This design was run with a modified .lib file in place of the original IHP SG13G2 PDK's. Gate delays, capacitances and power were changed (see the excerpt below), so these are not the results of the original IHP SG13G2. The PDK's .lef, .gds and wire RC files are unchanged.

--- config.mk ---
export PLATFORM = ihp-sg13g2
export DESIGN_NAME = ram_loader_flat
export DESIGN_NICKNAME = d
export VERILOG_FILES = /design/src/rtl/aoc_d16_pkg.sv /design/src/rtl/ram_loader_if.sv /design/src/rtl/hex_ascii_decode.sv /design/src/rtl/ram_loader.sv /design/src/flat_wrapper.sv
export SDC_FILE = /design/constraint.sdc
export NUM_CORES = 1
export LEC_CHECK = 0
export BUFFER_PORTS_ARGS = -buffer_cell sg13g2_buf_2
export CAP_MARGIN = 20
export CORE_ASPECT_RATIO = 0.6
export CORE_UTILIZATION = 55
export DETAILED_ROUTE_END_ITERATION = 10
export GPL_TIMING_DRIVEN = 0
export LIB_FILES = /design/modified/sg13g2_stdcell_typ_1p20V_25C.lib
export PLACE_DENSITY_LB_ADDON = 0.1
export SYNTH_ARGS = -nofsm -noshare
export SYNTH_HDL_FRONTEND = slang
export SYNTH_SLANG_ARGS = --single-unit
--- constraint.sdc ---
create_clock -name clk -period 1.4 [get_ports clk]
set_input_delay 0.14 -clock clk [delete_from_list [all_inputs] [get_ports clk]]
set_output_delay 0.14 -clock clk [all_outputs]
set_load 0.02 [all_outputs]
--- src/rtl/aoc_d16_pkg.sv ---
// Shared definitions for the puzzle-string RAM loader.
// Holds the ASCII constants, bus widths, packing constants and loader state enum.
package aoc_d16_pkg;

   localparam int unsigned ADDR_W           = 10;
   localparam int unsigned DATA_W           = 64;
   localparam int unsigned NIBBLES_PER_WORD = 16;
   localparam int unsigned NIB_IDX_W        = $clog2(NIBBLES_PER_WORD);
   localparam int unsigned SHIFT_W          = $clog2(DATA_W);
   localparam int unsigned COUNT_W          = 14;
   localparam logic [COUNT_W-1:0] COUNT_MAX = COUNT_W'(4095);

   localparam logic [7:0] ASCII_LF    = 8'h0A;
   localparam logic [7:0] ASCII_CR    = 8'h0D;
   localparam logic [7:0] ASCII_0     = 8'h30;
   localparam logic [7:0] ASCII_UC_A  = 8'h41;
   localparam logic [7:0] ASCII_LC_A  = 8'h61;

   typedef enum logic [1:0] {
      S_IDLE    = 2'd0,
      S_COLLECT = 2'd1,
      S_WRITE   = 2'd2,
      S_DONE    = 2'd3
   } load_state_e;

endpackage

--- src/rtl/ram_loader_if.sv ---
// Character stream + RAM request bus of the loader.
//   in_data/in_valid/in_ready : ASCII character stream handshake
//   ramloader_*               : single-port RAM write request (active-low enables)
// master = loader side, slave = source/RAM controller side.
interface ram_loader_if;
   import aoc_d16_pkg::*;

   logic [7:0]        in_data;
   logic              in_valid;
   logic              in_ready;
   logic              ramloader_stall;
   logic              ramloader_ceb;
   logic              ramloader_web;
   logic [ADDR_W-1:0] ramloader_addr;
   logic [DATA_W-1:0] ramloader_wdata;

   modport master (
      input  in_data, in_valid, ramloader_stall,
      output in_ready, ramloader_ceb, ramloader_web, ramloader_addr, ramloader_wdata
   );

   modport slave (
      output in_data, in_valid, ramloader_stall,
      input  in_ready, ramloader_ceb, ramloader_web, ramloader_addr, ramloader_wdata
   );

endinterface

--- src/rtl/hex_ascii_decode.sv ---
// Combinational ASCII classifier: hex digit -> nibble, LF/CR -> terminator.
//   ascii   : input character
//   nibble  : digit value (0 when not a hex digit)
//   is_hex  : character is an accepted hex digit
//   is_term : character is LF or CR
// Define RAM_LOADER_LOWERCASE_EN to also accept a-f as digits 10-15.
module hex_ascii_decode
   import aoc_d16_pkg::*;
(
   input  logic [7:0] ascii,
   output logic [3:0] nibble,
   output logic       is_hex,
   output logic       is_term
);

   always_comb begin
      nibble  = 4'd0;
      is_hex  = 1'b0;
      is_term = 1'b0;
      if (ascii >= ASCII_0 && ascii <= ASCII_0 + 8'd9) begin
         is_hex = 1'b1;
         nibble = 4'(ascii - ASCII_0);
      end
      else if (ascii >= ASCII_UC_A && ascii <= ASCII_UC_A + 8'd5) begin
         is_hex = 1'b1;
         nibble = 4'(ascii - ASCII_UC_A + 8'd10);
      end
`ifdef RAM_LOADER_LOWERCASE_EN
      else if (ascii >= ASCII_LC_A && ascii <= ASCII_LC_A + 8'd5) begin
         is_hex = 1'b1;
         nibble = 4'(ascii - ASCII_LC_A + 8'd10);
      end
`endif
      else if (ascii == ASCII_LF || ascii == ASCII_CR) begin
         is_term = 1'b1;
      end
   end

endmodule

--- src/rtl/ram_loader.sv ---
// Packs an ASCII hex string into 64-bit words (MSB nibble first) and writes
// them to consecutive RAM addresses starting at 0.
//   clk, reset   : clock, synchronous active-high reset
//   bus          : ram_loader_if.master (char stream in, RAM request out)
//   load_done    : string fully stored, held until reset
//   nibble_count : hex digits stored, saturating at 4095
//   load_error   : sticky; invalid character or write past the last address
// Optional: RAM_LOADER_LOWERCASE_EN enables lowercase hex digits.
module ram_loader
   import aoc_d16_pkg::*;
(
   input  logic                clk,
   input  logic                reset,
   ram_loader_if.master        bus,
   output logic                load_done,
   output logic [COUNT_W-1:0]  nibble_count,
   output logic                load_error
);

   load_state_e          state, state_next;
   logic [DATA_W-1:0]    word_q, word_next;
   logic [NIB_IDX_W-1:0] idx_q, idx_next;
   logic [ADDR_W-1:0]    addr_q, addr_next;
   logic                 full_q, full_next;
   logic                 term_q, term_next;
   logic [COUNT_W-1:0]   count_q, count_next;
   logic                 err_q, err_next;
   logic                 in_ready_q, req_n_q, done_q;

   logic [3:0]           dec_nibble;
   logic                 dec_is_hex, dec_is_term;
   logic                 accept;
   logic [SHIFT_W-1:0]   shift;

   hex_ascii_decode u_dec (
      .ascii   (bus.in_data),
      .nibble  (dec_nibble),
      .is_hex  (dec_is_hex),
      .is_term (dec_is_term)
   );

   assign accept = in_ready_q & bus.in_valid;
   // Nibble idx lands at bit 4*(15-idx) so the first digit is the MSB nibble.
   assign shift  = SHIFT_W'((NIBBLES_PER_WORD - 1 - 32'(idx_q)) * 4);

   // Next-state and datapath update.
   always_comb begin
      state_next = state;
      word_next  = word_q;
      idx_next   = idx_q;
      addr_next  = addr_q;
      full_next  = full_q;
      term_next  = term_q;
      count_next = count_q;
      err_next   = err_q;
      case (state)
         S_IDLE, S_COLLECT: begin
            if (accept) begin
               if (dec_is_hex) begin
                  word_next = word_q | (DATA_W'(dec_nibble) << shift);
                  idx_next  = idx_q + NIB_IDX_W'(1);
                  if (count_q != COUNT_MAX) count_next = count_q + COUNT_W'(1);
                  if (idx_q == NIB_IDX_W'(NIBBLES_PER_WORD - 1)) begin
                     state_next = S_WRITE;
                     term_next  = 1'b0;
                  end
                  else begin
                     state_next = S_COLLECT;
                  end
               end
               else if (dec_is_term) begin
                  // Unused low nibbles are already zero in the cleared buffer.
                  if (idx_q == '0) begin
                     state_next = S_DONE;
                  end
                  else begin
                     state_next = S_WRITE;
                     term_next  = 1'b1;
                  end
               end
               else begin
                  err_next = 1'b1;
               end
            end
         end
         S_WRITE: begin
            // Past the last address the write is dropped without a RAM access.
            if (!bus.ramloader_stall || full_q) begin
               word_next  = '0;
               idx_next   = '0;
               state_next = term_q ? S_DONE : S_COLLECT;
               if (full_q)              err_next  = 1'b1;
               else if (addr_q == '1)   full_next = 1'b1;
               else                     addr_next = addr_q + ADDR_W'(1);
            end
         end
         S_DONE: begin
         end
         default: state_next = S_IDLE;
      endcase
   end

   // State and registered outputs.
   always_ff @(posedge clk) begin
      if (reset) begin
         state      <= S_IDLE;
         word_q     <= '0;
         idx_q      <= '0;
         addr_q     <= '0;
         full_q     <= 1'b0;
         term_q     <= 1'b0;
         count_q    <= '0;
         err_q      <= 1'b0;
         in_ready_q <= 1'b0;
         req_n_q    <= 1'b1;
         done_q     <= 1'b0;
      end
      else begin
         state      <= state_next;
         word_q     <= word_next;
         idx_q      <= idx_next;
         addr_q     <= addr_next;
         full_q     <= full_next;
         term_q     <= term_next;
         count_q    <= count_next;
         err_q      <= err_next;
         in_ready_q <= (state_next == S_IDLE) || (state_next == S_COLLECT);
         req_n_q    <= !((state_next == S_WRITE) && !full_next);
         done_q     <= (state_next == S_DONE);
      end
   end

   assign bus.in_ready        = in_ready_q;
   assign bus.ramloader_ceb   = req_n_q;
   assign bus.ramloader_web   = req_n_q;
   assign bus.ramloader_addr  = addr_q;
   assign bus.ramloader_wdata = word_q;
   assign load_done           = done_q;
   assign nibble_count        = count_q;
   assign load_error          = err_q;

endmodule

--- src/flat_wrapper.sv ---
// flat-port wrapper written by rule: the top's interface ports become plain ports
module ram_loader_flat import aoc_d16_pkg::*;
  (clk, reset, load_done, nibble_count, load_error, bus_in_data, bus_in_valid, bus_ramloader_stall, bus_in_ready, bus_ramloader_ceb, bus_ramloader_web, bus_ramloader_addr, bus_ramloader_wdata);
  ram_loader_if bus_i ();
  input  logic clk;
  input  logic reset;
  output logic load_done;
  output logic [COUNT_W-1:0] nibble_count;
  output logic load_error;
  input wire logic [$bits(bus_i.in_data)-1:0] bus_in_data;
  input wire logic [$bits(bus_i.in_valid)-1:0] bus_in_valid;
  input wire logic [$bits(bus_i.ramloader_stall)-1:0] bus_ramloader_stall;
  output wire logic [$bits(bus_i.in_ready)-1:0] bus_in_ready;
  output wire logic [$bits(bus_i.ramloader_ceb)-1:0] bus_ramloader_ceb;
  output wire logic [$bits(bus_i.ramloader_web)-1:0] bus_ramloader_web;
  output wire logic [$bits(bus_i.ramloader_addr)-1:0] bus_ramloader_addr;
  output wire logic [$bits(bus_i.ramloader_wdata)-1:0] bus_ramloader_wdata;
  assign bus_i.in_data = bus_in_data;
  assign bus_i.in_valid = bus_in_valid;
  assign bus_i.ramloader_stall = bus_ramloader_stall;
  assign bus_in_ready = bus_i.in_ready;
  assign bus_ramloader_ceb = bus_i.ramloader_ceb;
  assign bus_ramloader_web = bus_i.ramloader_web;
  assign bus_ramloader_addr = bus_i.ramloader_addr;
  assign bus_ramloader_wdata = bus_i.ramloader_wdata;
  ram_loader u_core (.clk(clk), .reset(reset), .bus(bus_i), .load_done(load_done), .nibble_count(nibble_count), .load_error(load_error));
endmodule
--- ihp-sg13g2_excerpts/config.mk ---
# From ihp-sg13g2/config.mk (excerpt)
# The design's config.mk overrides what is set with ?=.
export DONT_USE_CELLS += \
sg13g2_lgcp_1 \
sg13g2_sighold \
sg13g2_slgcp_1 \
sg13g2_dfrbp_2
export CORE_MARGIN ?= 17.5
export PLACE_DENSITY ?= 0.65
export MIN_ROUTING_LAYER    ?= Metal2
export MAX_ROUTING_LAYER    ?= Metal5
--- ihp-sg13g2_excerpts/tech.lef ---
# From ihp-sg13g2/lef/sg13g2_tech.lef (excerpt)
LAYER Metal1
  TYPE ROUTING ;
  DIRECTION HORIZONTAL ;
  PITCH 0.42 ;
  WIDTH 0.16 ;
END Metal1
LAYER Metal2
  TYPE ROUTING ;
  DIRECTION VERTICAL ;
  PITCH 0.48 ;
  WIDTH 0.20 ;
END Metal2
LAYER Metal3
  TYPE ROUTING ;
  DIRECTION HORIZONTAL ;
  PITCH 0.42 ;
  WIDTH 0.20 ;
END Metal3
LAYER Metal4
  TYPE ROUTING ;
  DIRECTION VERTICAL ;
  PITCH 0.48 ;
  WIDTH 0.20 ;
END Metal4
LAYER Metal5
  TYPE ROUTING ;
  DIRECTION HORIZONTAL ;
  PITCH 0.42 ;
  WIDTH 0.20 ;
END Metal5
# From ihp-sg13g2/lef/sg13g2_stdcell.lef (excerpt)
SITE CoreSite
  CLASS CORE ;
  SIZE 0.48 BY 3.78 ;
END CoreSite
--- ihp-sg13g2_excerpts/setRC.tcl ---
# From ihp-sg13g2/setRC.tcl (excerpt)
# kohm/um and pF/um, for estimates until the routed wires are extracted.
set_layer_rc -layer Metal2 -resistance 2.53519E-03 -capacitance 1.69121E-04
set_layer_rc -layer Metal3 -resistance 1.54329E-03 -capacitance 1.82832E-04
set_layer_rc -layer Metal4 -resistance 6.31424E-04 -capacitance 1.66454E-04
set_layer_rc -layer Metal5 -resistance 6.84051E-04 -capacitance 8.57431E-05
set_wire_rc -signal -resistance 2.07259E-03 -capacitance 1.73072E-04
set_wire_rc -clock -resistance 2.48603E-03 -capacitance 1.44812E-04
--- ihp-sg13g2_excerpts/modified/cells.lib ---
/* Modified .lib (not the original IHP SG13G2 values) */
/* Excerpt of the modified library that the flow read. Cells: for some kinds of gate, the type with
   the most instances after synthesis. It also covers part of the worst setup path after synthesis.
   Delay tables are given for some arcs of that path, cut to the rows and columns near its slews and
   loads. Where several tables fit an arc's edges, the slowest sets its delay; tables that set no
   delay on this path are left out. The other tables are samples, cut to their first index points.
   Other cells, attributes and tables are omitted. */
/* /design/modified/sg13g2_stdcell_typ_1p20V_25C.lib (modified) */
library (sg13g2_stdcell_typ_1p20V_25C) {
  delay_model : table_lookup;
  capacitive_load_unit (1,pf);
  leakage_power_unit : "1pW";
  time_unit : "1ns";
  voltage_unit : "1V";
  input_threshold_pct_fall : 50;
  input_threshold_pct_rise : 50;
  nom_voltage : 1.2;
  output_threshold_pct_fall : 50;
  output_threshold_pct_rise : 50;
  slew_lower_threshold_pct_fall : 20;
  slew_lower_threshold_pct_rise : 20;
  slew_upper_threshold_pct_fall : 80;
  slew_upper_threshold_pct_rise : 80;
  power_lut_template (POWER_7x7ds1) {
    variable_1 : input_transition_time;
    variable_2 : total_output_net_capacitance;
  }
  lu_table_template (TIMING_DELAY_7x7ds1) {
    variable_1 : input_net_transition;
    variable_2 : total_output_net_capacitance;
  }
  power_lut_template (passive_POWER_7x1ds1) {
    variable_1 : input_transition_time;
  }
  cell (sg13g2_a21oi_1) {
    area : 9.072;
    cell_leakage_power : 122.49;
    pin (Y) {
      direction : "output";
      function : "!((A1*A2)+B1)";
      max_capacitance : 0.3;
    }
    pin (A1) {
      direction : "input";
      capacitance : 0.00286322;
      rise_capacitance : 0.00283662;
      fall_capacitance : 0.00288982;
    }
    pin (A2) {
      direction : "input";
      capacitance : 0.00289702;
      rise_capacitance : 0.00294103;
      fall_capacitance : 0.002853;
    }
    pin (B1) {
      direction : "input";
      capacitance : 0.00273438;
      rise_capacitance : 0.00280136;
      fall_capacitance : 0.0026674;
    }
  }
  cell (sg13g2_a221oi_1) {
    area : 14.5152;
    pin (Y) {
      direction : "output";
      function : "!((A1*A2)+(B1*B2)+C1)";
      max_capacitance : 0.3;
      timing () {
        related_pin : "B1";
        timing_sense : negative_unate;
        timing_type : combinational;
        when : "(A1 * !A2 * B2 * !C1)";
        cell_fall (TIMING_DELAY_7x7ds1) {
          index_1 ("0.0966, 0.174");
          index_2 ("0.001, 0.0234, 0.039");
          values ( \
            "0.0440241, 0.104234, 0.141214", \
            "0.0554666, 0.125525, 0.164419" \
          );
        }
      }
    }
    pin (A1) {
      direction : "input";
      capacitance : 0.00281822;
      rise_capacitance : 0.00279419;
      fall_capacitance : 0.00284226;
    }
    pin (A2) {
      direction : "input";
      capacitance : 0.00285235;
      rise_capacitance : 0.00289822;
      fall_capacitance : 0.00280648;
    }
    pin (B1) {
      direction : "input";
      capacitance : 0.0027783;
      rise_capacitance : 0.0027704;
      fall_capacitance : 0.00278621;
    }
    pin (B2) {
      direction : "input";
      capacitance : 0.00286956;
      rise_capacitance : 0.00293099;
      fall_capacitance : 0.00280814;
    }
    pin (C1) {
      direction : "input";
      capacitance : 0.0027131;
      rise_capacitance : 0.0027867;
      fall_capacitance : 0.00263951;
    }
  }
  cell (sg13g2_and2_1) {
    area : 9.072;
    cell_leakage_power : 196.782;
    pin (X) {
      direction : "output";
      function : "(A*B)";
      max_capacitance : 0.3;
      timing () {
        related_pin : "A";
        timing_sense : positive_unate;
        timing_type : combinational;
        cell_rise (TIMING_DELAY_7x7ds1) {
          index_1 ("0.0186, 0.0966");
          index_2 ("0.001, 0.0234");
          values ( \
            "0.0424304, 0.0864525", \
            "0.0630318, 0.107677" \
          );
        }
      }
    }
    pin (A) {
      direction : "input";
      capacitance : 0.00279682;
      rise_capacitance : 0.00279881;
      fall_capacitance : 0.00279481;
    }
    pin (B) {
      direction : "input";
      capacitance : 0.00278973;
      rise_capacitance : 0.00284845;
      fall_capacitance : 0.00273101;
    }
  }
  cell (sg13g2_buf_1) {
    area : 7.2576;
    cell_leakage_power : 94.8726;
    pin (X) {
      direction : "output";
      function : "A";
      max_capacitance : 0.3;
    }
    pin (A) {
      direction : "input";
      capacitance : 0.00203705;
      rise_capacitance : 0.00206346;
      fall_capacitance : 0.00201065;
    }
  }
  cell (sg13g2_buf_8) {
    area : 23.5872;
    pin (X) {
      direction : "output";
      function : "A";
      max_capacitance : 2.4;
      timing () {
        related_pin : "A";
        timing_sense : positive_unate;
        timing_type : combinational;
        cell_fall (TIMING_DELAY_7x7ds1) {
          index_1 ("0.0186, 0.0966");
          index_2 ("0.001, 0.1872, 0.312");
          values ( \
            "0.0554759, 0.113154, 0.144586", \
            "0.0881742, 0.146917, 0.178402" \
          );
        }
      }
    }
    pin (A) {
      direction : "input";
      capacitance : 0.0077092;
      rise_capacitance : 0.00783797;
      fall_capacitance : 0.00758045;
    }
  }
  cell (sg13g2_dfrbpq_1) {
    area : 48.9888;
    cell_leakage_power : 689.197;
    pin (Q) {
      direction : "output";
      function : "IQ";
      max_capacitance : 0.3;
      timing () {
        related_pin : "CLK";
        timing_sense : non_unate;
        timing_type : rising_edge;
        cell_rise (TIMING_DELAY_7x7ds1) {
          index_1 ("0.0186, 0.0966");
          index_2 ("0.001, 0.0234, 0.039");
          values ( \
            "0.165691, 0.234849, 0.280764", \
            "0.205516, 0.275284, 0.321322" \
          );
        }
      }
    }
    pin (CLK) {
      direction : "input";
      capacitance : 0.00235423;
      rise_capacitance : 0.00252395;
      fall_capacitance : 0.00215622;
      internal_power () {
        rise_power (passive_POWER_7x1ds1) {
          index_1 ("0.0186, 0.0966, 0.174");
          values ( \
            "0.0100526, 0.00970106, 0.00972508" \
          );
        }
      }
    }
    pin (D) {
      direction : "input";
      capacitance : 0.00120668;
      rise_capacitance : 0.0011981;
      fall_capacitance : 0.00121526;
    }
    pin (RESET_B) {
      direction : "input";
      capacitance : 0.00432366;
      rise_capacitance : 0.0043321;
      fall_capacitance : 0.00431662;
    }
    ff (IQ,IQN) {
      clear : "RESET_B'";
      clocked_on : "CLK";
      next_state : "D";
    }
  }
  cell (sg13g2_inv_1) {
    area : 5.4432;
    cell_leakage_power : 57.3329;
    pin (Y) {
      direction : "output";
      function : "!(A)";
      max_capacitance : 0.3;
      timing () {
        related_pin : "A";
        timing_sense : negative_unate;
        timing_type : combinational;
        cell_rise (TIMING_DELAY_7x7ds1) {
          index_1 ("0.0186, 0.0966");
          index_2 ("0.001, 0.0234, 0.039");
          values ( \
            "0.0146009, 0.0602768, 0.0909773", \
            "0.0282817, 0.0904391, 0.122363" \
          );
        }
      }
    }
    pin (A) {
      direction : "input";
      capacitance : 0.00306817;
      rise_capacitance : 0.00312354;
      fall_capacitance : 0.00301281;
    }
  }
  cell (sg13g2_mux2_1) {
    area : 18.144;
    cell_leakage_power : 226.632;
    pin (X) {
      direction : "output";
      function : "(!S*A0)+(S*A1)";
      max_capacitance : 0.3;
      timing () {
        related_pin : "A0";
        timing_sense : positive_unate;
        timing_type : combinational;
        cell_rise (TIMING_DELAY_7x7ds1) {
          index_1 ("0.0186, 0.0966, 0.174");
          index_2 ("0.001, 0.0234");
          values ( \
            "0.0544337, 0.103091", \
            "0.0789026, 0.127789", \
            "0.0955535, 0.145055" \
          );
        }
      }
    }
    pin (A0) {
      direction : "input";
      capacitance : 0.00294738;
      rise_capacitance : 0.00299239;
      fall_capacitance : 0.00290236;
    }
    pin (A1) {
      direction : "input";
      capacitance : 0.00305769;
      rise_capacitance : 0.00310251;
      fall_capacitance : 0.00301286;
    }
    pin (S) {
      direction : "input";
      capacitance : 0.00535333;
      rise_capacitance : 0.00540239;
      fall_capacitance : 0.00530427;
    }
  }
  cell (sg13g2_nand2_1) {
    area : 7.2576;
    cell_leakage_power : 108.057;
    pin (Y) {
      direction : "output";
      function : "!(A*B)";
      max_capacitance : 0.3;
      internal_power () {
        related_pin : "B";
        rise_power (POWER_7x7ds1) {
          index_1 ("0.0186, 0.0966");
          index_2 ("0.001, 0.0234, 0.039");
          values ( \
            "0.00172634, 0.00185691, 0.00183506", \
            "0.00159133, 0.00173643, 0.00174103" \
          );
        }
      }
    }
    pin (A) {
      direction : "input";
      capacitance : 0.0032611;
      rise_capacitance : 0.00330823;
      fall_capacitance : 0.00321397;
    }
    pin (B) {
      direction : "input";
      capacitance : 0.00336528;
      rise_capacitance : 0.00349851;
      fall_capacitance : 0.00323203;
    }
  }
  cell (sg13g2_nand3_1) {
    area : 9.072;
    pin (Y) {
      direction : "output";
      function : "!(A*B*C)";
      max_capacitance : 0.3;
      timing () {
        related_pin : "C";
        timing_sense : negative_unate;
        timing_type : combinational;
        cell_rise (TIMING_DELAY_7x7ds1) {
          index_1 ("0.0186, 0.0966, 0.174");
          index_2 ("0.001, 0.0234");
          values ( \
            "0.0185181, 0.0565775", \
            "0.0364346, 0.0823593", \
            "0.046775, 0.103367" \
          );
        }
      }
    }
    pin (A) {
      direction : "input";
      capacitance : 0.00325414;
      rise_capacitance : 0.00329479;
      fall_capacitance : 0.00321349;
    }
    pin (B) {
      direction : "input";
      capacitance : 0.00340072;
      rise_capacitance : 0.00351985;
      fall_capacitance : 0.0032816;
    }
    pin (C) {
      direction : "input";
      capacitance : 0.00336646;
      rise_capacitance : 0.00350328;
      fall_capacitance : 0.00322964;
    }
  }
  cell (sg13g2_nor2_1) {
    area : 7.2576;
    cell_leakage_power : 75.4604;
    pin (Y) {
      direction : "output";
      function : "!(A+B)";
      max_capacitance : 0.3;
    }
    pin (A) {
      direction : "input";
      capacitance : 0.00243254;
      rise_capacitance : 0.00240974;
      fall_capacitance : 0.00245534;
    }
    pin (B) {
      direction : "input";
      capacitance : 0.00233525;
      rise_capacitance : 0.00239422;
      fall_capacitance : 0.00227627;
    }
  }
  cell (sg13g2_nor4_1) {
    area : 10.8864;
    pin (Y) {
      direction : "output";
      function : "!(A+B+C+D)";
      max_capacitance : 0.3;
      timing () {
        related_pin : "C";
        timing_sense : negative_unate;
        timing_type : combinational;
        cell_rise (TIMING_DELAY_7x7ds1) {
          index_1 ("0.0186, 0.0966, 0.174");
          index_2 ("0.001, 0.0234");
          values ( \
            "0.0634604, 0.236956", \
            "0.0790179, 0.253752", \
            "0.0900556, 0.269664" \
          );
        }
      }
    }
    pin (A) {
      direction : "input";
      capacitance : 0.0023894;
      rise_capacitance : 0.00236192;
      fall_capacitance : 0.00241687;
    }
    pin (B) {
      direction : "input";
      capacitance : 0.0024024;
      rise_capacitance : 0.0023951;
      fall_capacitance : 0.0024097;
    }
    pin (C) {
      direction : "input";
      capacitance : 0.00237786;
      rise_capacitance : 0.00238894;
      fall_capacitance : 0.00236678;
    }
    pin (D) {
      direction : "input";
      capacitance : 0.00226607;
      rise_capacitance : 0.00233957;
      fall_capacitance : 0.00219258;
    }
  }
  cell (sg13g2_o21ai_1) {
    area : 9.072;
    cell_leakage_power : 136.771;
    pin (Y) {
      direction : "output";
      function : "!((A1+A2)*B1)";
      max_capacitance : 0.3;
      timing () {
        related_pin : "A1";
        timing_sense : negative_unate;
        timing_type : combinational;
        cell_rise (TIMING_DELAY_7x7ds1) {
          index_1 ("0.0186, 0.0966, 0.174");
          index_2 ("0.001, 0.0234");
          values ( \
            "0.0374312, 0.125231", \
            "0.053395, 0.143378", \
            "0.063775, 0.158908" \
          );
        }
      }
      internal_power () {
        related_pin : "B1";
        rise_power (POWER_7x7ds1) {
          index_1 ("0.0186, 0.0966");
          index_2 ("0.001, 0.0234");
          values ( \
            "0.0019678, 0.00256453", \
            "0.00178959, 0.00229028" \
          );
        }
      }
    }
    pin (A1) {
      direction : "input";
      capacitance : 0.0030344;
      rise_capacitance : 0.00311776;
      fall_capacitance : 0.00295103;
    }
    pin (A2) {
      direction : "input";
      capacitance : 0.00300654;
      rise_capacitance : 0.00317479;
      fall_capacitance : 0.00283829;
    }
    pin (B1) {
      direction : "input";
      capacitance : 0.00288867;
      rise_capacitance : 0.00296966;
      fall_capacitance : 0.00280768;
    }
  }
  cell (sg13g2_or4_1) {
    area : 14.5152;
    cell_leakage_power : 166.306;
    pin (X) {
      direction : "output";
      function : "(A+B+C+D)";
      max_capacitance : 0.3;
      timing () {
        related_pin : "A";
        timing_sense : positive_unate;
        timing_type : combinational;
        cell_rise (TIMING_DELAY_7x7ds1) {
          index_1 ("0.0186, 0.0966");
          index_2 ("0.001, 0.0234, 0.039");
          values ( \
            "0.041881, 0.0850584, 0.112453", \
            "0.0685906, 0.111673, 0.139077" \
          );
        }
      }
    }
    pin (A) {
      direction : "input";
      capacitance : 0.00219967;
      rise_capacitance : 0.00221087;
      fall_capacitance : 0.00218848;
    }
    pin (B) {
      direction : "input";
      capacitance : 0.00212258;
      rise_capacitance : 0.00215241;
      fall_capacitance : 0.00209275;
    }
    pin (C) {
      direction : "input";
      capacitance : 0.00209473;
      rise_capacitance : 0.00213806;
      fall_capacitance : 0.00205141;
    }
    pin (D) {
      direction : "input";
      capacitance : 0.00202495;
      rise_capacitance : 0.00211358;
      fall_capacitance : 0.00193631;
    }
  }
  cell (sg13g2_tiehi) {
    area : 7.2576;
    cell_leakage_power : 56.9048;
    pin (L_HI) {
      direction : "output";
      function : "1";
    }
  }
  cell (sg13g2_xor2_1) {
    area : 14.5152;
    cell_leakage_power : 192.21;
    pin (X) {
      direction : "output";
      function : "(A^B)";
      max_capacitance : 0.3;
      timing () {
        related_pin : "B";
        timing_sense : positive_unate;
        timing_type : combinational;
        when : "!A";
        cell_rise (TIMING_DELAY_7x7ds1) {
          index_1 ("0.0186, 0.0966");
          index_2 ("0.001, 0.0234");
          values ( \
            "0.0786017, 0.213514", \
            "0.111485, 0.248678" \
          );
        }
      }
    }
    pin (A) {
      direction : "input";
      capacitance : 0.00494093;
      rise_capacitance : 0.00499974;
      fall_capacitance : 0.00488212;
    }
    pin (B) {
      direction : "input";
      capacitance : 0.00441662;
      rise_capacitance : 0.00448642;
      fall_capacitance : 0.00434683;
    }
  }
}
Results with the modified .lib:
# Yosys cells after proc, flatten, opt, wreduce, memory -nomap -nowiden
# Index checks and enable logic that the tools add are counted.
# classes
add_sub_neg	7
n_lt_le_gt_ge	4
eq_ne	18
shift	1
muxes	37
bitwise_logic	4
reduce_logical	20
# op_table
cell	count
$mux W64	3
$pmux W64 S2	1
$or A64 B64 Y64	1
$shl A4 B6 Y64	1
$mux W4	5
$mux W1	19
$eq A8 B4 Y1 const B	2
$add A14 B1 Y14 const B	1
$ne A14 B12 Y1 const B	1
$mux W2	6
$reduce_and A4 Y1	3
$add A10 B1 Y10 const B	1
$eq A10 B10 Y1 const B	1
$ne A2 B1 Y1 const B	5
$ge A8 B6 Y1 const B	1
$ge A8 B7 Y1 const B	1
$le A8 B6 Y1 const B	1
$le A8 B7 Y1 const B	1
$pmux W4 S2	1
$sub A4 B1 Y4 const B	2
$eq A2 B2 Y1 const B	3
$ne A2 B2 Y1 const B	3
$reduce_and A6 Y1	1
$reduce_and A5 Y1	1
16 further kinds	26
# totals
ff_bits	100
out_inout_bits	93
elab_cells	102

# Depth between registers and ports, before layout
# depth
ltp_word	12
ltp_mapped	8
ltp_nobuf	6

# Hierarchy
# From an unflattened synthesis, not the netlist that was laid out.
# unflattened
hier_cells	529
area_unflattened_um2	8892.2
# by_module_without_submodules
module	n_inst	cells_per_inst	area_each_um2	seq_area_each_um2
ram_loader	1	495	8574.8	4898.9
hex_ascii_decode	1	34	317.4	0.0

# Worst setup path after synthesis
# No wires, ideal clock.
# synth_path
path_kind	reg-to-reg
start	register u_core.count_q[0], in the netlist u_core.nibble_count[0]
end	register u_core.count_q[9], in the netlist u_core.nibble_count[9]
setup_ns	0.125
arrival_ns	0.812
required_ns	1.275
slack_ns	0.463
stages_incl_launch_ff	8
period_less_slack_ns	0.937
path_cell_list	dfrbpq_1 > nand4_1 > nor4_1 > a221oi_1 > buf_8 > nand3_1 > xor2_1 > nor2_1
# synth_via
elab_chain_len	2
elab_cells_between_ends	3
cone_classes	1 x add/sub; 1 x eq/ne; 1 x reduce/logical
# synth_lines
element	line_no	text
start, declared	ram_loader.sv:26	logic [COUNT_W-1:0] count_q, count_next;
start signal, assigned	ram_loader.sv:125	count_q <= count_next;
branches (longest 2 deep; another with $add A14 B1 Y14)	-	
# Parallel ways; which one is timed is not known.
# A chain may end at the register's enable or synchronous reset.

# Final worst setup path
# layout_path
start	register u_core.count_q[0], in the netlist u_core.nibble_count[0]
end	register u_core.count_q[8], in the netlist u_core.nibble_count[8]
# The elaborated chain is that of the path after synthesis.

# The excerpt's cells in the synthesized netlist
# synth_cells_by_type
cell	count	area_um2
dfrbpq_1	100	4898.9
nand2_1	87	631.4
o21ai_1	67	607.8
nor2_1	39	283.0
a21oi_1	21	190.5
buf_1	18	130.6
xor2_1	16	232.2
nand3_1	13	117.9
inv_1	11	59.9
or4_1	7	101.6
and2_1	6	54.4
mux2_1	5	90.7
nor4_1	3	32.7
a221oi_1	2	29.0
buf_8	1	23.6
tiehi	1	7.3
types not in the excerpt (14)	66	723.8
total	463	8215.5

# Worst setup path after synthesis, arc by arc
# No wires, ideal clock.
# synth_path_start
path_kind	reg-to-reg
launch_clock_arrival_ns	0.0000
# synth_path_arcs
cell	arc	edge_in_out	input_slew_ns	fanout	load_cap_pF	arc_delay_ns
dfrbpq_1	CLK->Q	rise->rise	0.0000	6	0.0380	0.2682
nand4_1	A->Y	rise->fall	0.1714	3	0.0078	0.0956
nor4_1	C->Y	fall->rise	0.0835	3	0.0081	0.1320
a221oi_1	B1->Y	rise->fall	0.1297	3	0.0141	0.0865
buf_8	A->X	fall->fall	0.0743	10	0.0335	0.0890
nand3_1	C->Y	fall->rise	0.0262	1	0.0045	0.0263
xor2_1	B->X	rise->rise	0.0304	1	0.0024	0.0920
nor2_1	B->Y	rise->fall	0.0614	1	0.0012	0.0222
# synth_capture
arrival_ns	0.8118
required_ns	1.2750
slack_ns	0.4632

Results with the modified .lib:
==> results.ini <==
[status]
outcome=complete, but fails checks
violations=fanout limit

[placed_design]
hpwl_mm=14.39
portBuffers=103
routabilityCongestion=0.5058

[synth]
synthCells=463
netlist_area_sq_um=8216
ys_warn_count=1
synth-simple-area-share=0.2171
synth_compound_area_frac=0.1106
synth.area.mux_share=0.01104
synth-xor-area-share=0.03357
ys.flop_type=dfrbpq_1
synth.yosys.seq_area_share=0.5963
synth_cell_types=30
synth_comb_area_leader=simple AND/OR/NAND/NOR gates
synth_seq_cells=100
avgSynthCellArea_sq_um=17.74

[worst_hold_path]
hold_class=in -> reg

[global_routing]
grt_pass1_vias=4074
grt_max_degree=17
grt_pass1_wl_mm=27.62
antenna_found_initial=0
grt_usage=0.09745
gr-total-overflow=0

[clocking]
htreeDepth=4
cts_buffer_depth=2
cts_buffers=17
cts_tree=built
clkTransAtPathRegs_ps=20
cts_root_buf=buf_8
cts.sinks=100
clk_latency_ps=250
hold_buffers=0

[floorplan]
fp.dieH_um=129.7
initial_core_util=0.5752
taps=0
rows=24
io_pins=105
dieArea_sq_um=25000
coreArea_sq_um=14280
fp.dieW_um=192.8

[detailed_routing]
drtIter0Drc=216
wirelength_mm=18.12
viasPerCell=5.458
route.detailed.drc=0
routedWlPerCell_um=25.31
vias=3908
ant_nets=0
drt_pass1_iterations=4

[critical_path]
critPathKind=reg -> reg
r2r_slack_ps=130
rr_startpoint=u_core.nibble_count[0]$_SDFFE_PP0P_
max_stage_delay_ps=260
critPathLaunch=u_core.nibble_count[0]$_SDFFE_PP0P_
cp_num_buf_inv=2
reg2reg_to=u_core.nibble_count[8]$_SDFFE_PP0P_
crit_chain=nand4_1 > nor4_1 > a221oi_1 > buf_8 > buf_1 > nand2_1 > xor2_1 > nor2_1
cp-start-kind=flop
cp.arrival_ps=1390
cp_slowest_cell=dfrbpq_1
crit_path_end_kind=flop
crit_cells=8
cp_data_required_time_ps=1520
path_max_fanout=8
worstRegToRegCells=8
critPathCapture=u_core.nibble_count[8]$_SDFFE_PP0P_
cp_top_family=simple AND/OR/NAND/NOR gates

[timing]
finalMaxSlewViolations=0
worstMarginPinSlew_ps=233.5
hold_viol=0
period_share=0.9058
fmax_mhz=788.5
finalSetupViolCount=0
grt_setup_unrepaired=no
drv_fanout=1
period_needed_ps=1268
slew_headroom=0.9069
setup_tns_ps=0
finClkSkew_ps=7.294

[job]
cap_violations=0

[power_and_ir_drop]
ir_worst_vdd_mv=53.41
combPwrFrac=0.022
seqPwrFrac=0.544
netSwitchingPower_w=0.0008867
swShare=0.1369
total_power_w=0.006479
power.leakage_nw=295.4
p_int_w=0.005592
clockPowerShare=0.433
p_per_area_nw_per_um2=594.8

[finish]
area_growth_syn_to_layout_pct=32.57
antennaDiodeCount=0
drive_gt1_frac=0.1969
fin_nets=718

==> cells in the mapped netlist, types with 3 or more instances <==
| master | instances | area (sq um) |
|---|---|---|
| or2_1 | 4 | 36.29 |
| a21oi_1 | 21 | 190.5 |
| mux2_1 | 5 | 90.72 |
| inv_1 | 11 | 59.88 |
| nor4_1 | 3 | 32.66 |
| nand3b_1 | 4 | 50.80 |
| a21o_1 | 3 | 38.10 |
| buf_1 | 18 | 130.6 |
| o21ai_1 | 67 | 607.8 |
| xor2_1 | 16 | 232.2 |
| nor2_1 | 39 | 283.0 |
| nand3_1 | 13 | 117.9 |
| xnor2_1 | 3 | 43.55 |
| buf_2 | 4 | 36.29 |
| or4_1 | 7 | 101.6 |
| nor2b_1 | 8 | 72.58 |
| nand2b_1 | 11 | 99.79 |
| nand2_1 | 87 | 631.4 |
| a22oi_1 | 4 | 43.39 |
| dfrbpq_1 | 100 | 4899 |
| and3_1 | 5 | 63.50 |
| and4_1 | 3 | 43.55 |
| nand4_1 | 12 | 130.6 |
| and2_1 | 6 | 54.43 |
==> cells in the final DEF (no fill, tap or decap), types with 3 or more instances in the layout <==
master	netlist	routed
buf_2	4	122
dfrbpq_1	100	100
tiehi	1	100
nand2_1	87	87
o21ai_1	67	67
nor2_1	39	39
buf_1	18	37
a21oi_1	21	21
xor2_1	16	16
buf_16	0	16
nand3_1	13	13
nand4_1	12	12
inv_1	11	11
nand2b_1	11	11
nor2b_1	8	8
or4_1	7	7
and2_1	6	6
and3_1	5	5
mux2_1	5	5
a22oi_1	4	4
or2_1	4	4
nand3b_1	4	4
nor4_1	3	3
a21o_1	3	3
and4_1	3	3
xnor2_1	3	3
==> per-layer routing <==
layer / vias up / global-route usage / part of all wire / wire length [um]
Metal1: 2055 / - / - / -
Metal2: 1774 / 0.2129 / 0.49 / 8864
Metal3: 71 / 0.1784 / 0.49 / 8968
Metal5: - / 0.0002838 / 0.0013 / 23
Metal4: 8 / 0.0001738 / 0.015 / 268
==> repair_timing <==
| action | CTS | global route |
|---|---|---|
| resized for setup | 1 | 2 |
| pin swaps | 0 | 1 |
| setup endpoints to repair | 8 | 16 |
| setup buffers | 0 | 2 |
| gates cloned | 0 | 0 |
==> logic make-up after synthesis <==
family,Yosys count
xor gates and xnor gates,19
muxes,5
buffers and inverters,34
other,1
DFF,100
AOI/OAI and AO/OA,97
and+or+nand+nor,207
==> area by class of cell <==
| type | instances | area, sq um |
|---|---|---|
| tie cells | 100 | 725.8 |
| clock buffers | 29 | 858.2 |
| fillers | 606 | 3391 |
| inverters | 11 | 59.88 |
| repair buffers | 125 | 1100 |
| flip-flops and latches | 100 | 4899 |
| plain buffers | 23 | 190.5 |
| multi-input cells | 328 | 3059 |
==> registers in the layout, summed over array words and instances (netlist names) <==
| name | flops |
|---|---|
| u_core.term_q | 1 |
| u_core.bus.ramloader_addr | 10 |
| u_core.state | 2 |
| u_core.load_done | 1 |
| u_core.idx_q | 4 |
| u_core.nibble_count | 14 |
| u_core.full_q | 1 |
| u_core.bus.ramloader_ceb | 1 |
| u_core.load_error | 1 |
| u_core.bus.ramloader_wdata | 64 |
| u_core.bus.in_ready | 1 |
==> worst register-to-register path: stages, from the launching register on <==
cell and delay, ps:
dfrbpq_1 260, nand4_1 120, nor4_1 210, a221oi_1 130, buf_8 90, buf_1 140, nand2_1 50, xor2_1 110
nor2_1 30
==> worst min-delay path by stage <==
stage / start / end / slack (ps) / cells past startpoint
after floorplan: bus_ramloader_stall / u_core.full_q$_SDFF_PP0_ / 250 / 3
after global placement: u_core.bus.ramloader_wdata[48]$_SDFFE_PP0P_ / u_core.bus.ramloader_wdata[48]$_SDFFE_PP0P_ / 250 / 2
after detailed placement: u_core.bus.ramloader_wdata[59]$_SDFFE_PP0P_ / u_core.bus.ramloader_wdata[59]$_SDFFE_PP0P_ / 250 / 2
after CTS: bus_ramloader_stall / u_core.full_q$_SDFF_PP0_ / 70 / 4
after global routing: bus_ramloader_stall / u_core.full_q$_SDFF_PP0_ / 60 / 4
final: bus_ramloader_stall / u_core.full_q$_SDFF_PP0_ / 80 / 4
==> power by group through the flow <==
stage	clock network (W)	logic, W	registers [W]
floorplan	0	0.0000788	0.00356
global placement	0	0.000123	0.00355
detailed placement	0	0.000135	0.00355
CTS	0.00284	0.000136	0.00353
global route	0.00296	0.000160	0.00353
finish	0.00281	0.000143	0.00353
==> per-stage QoR <==
step	area, sq um	instances	utilization	hold WS, ps	setup slack, ps
2_1_floorplan	8934	562	-	252.6	463.2
3_3_place_gp	9869	665	0.6909	246.2	286.4
3_5_place_dp	10010	685	0.7011	249.5	13.84
4_1_cts	10870	714	0.7613	74.70	22.72
5_1_grt	10890	716	0.7626	60.80	33.75
6_report	10890	716	0.7626	81.52	131.8
Note: power is estimated with default switching activity, not from simulation.
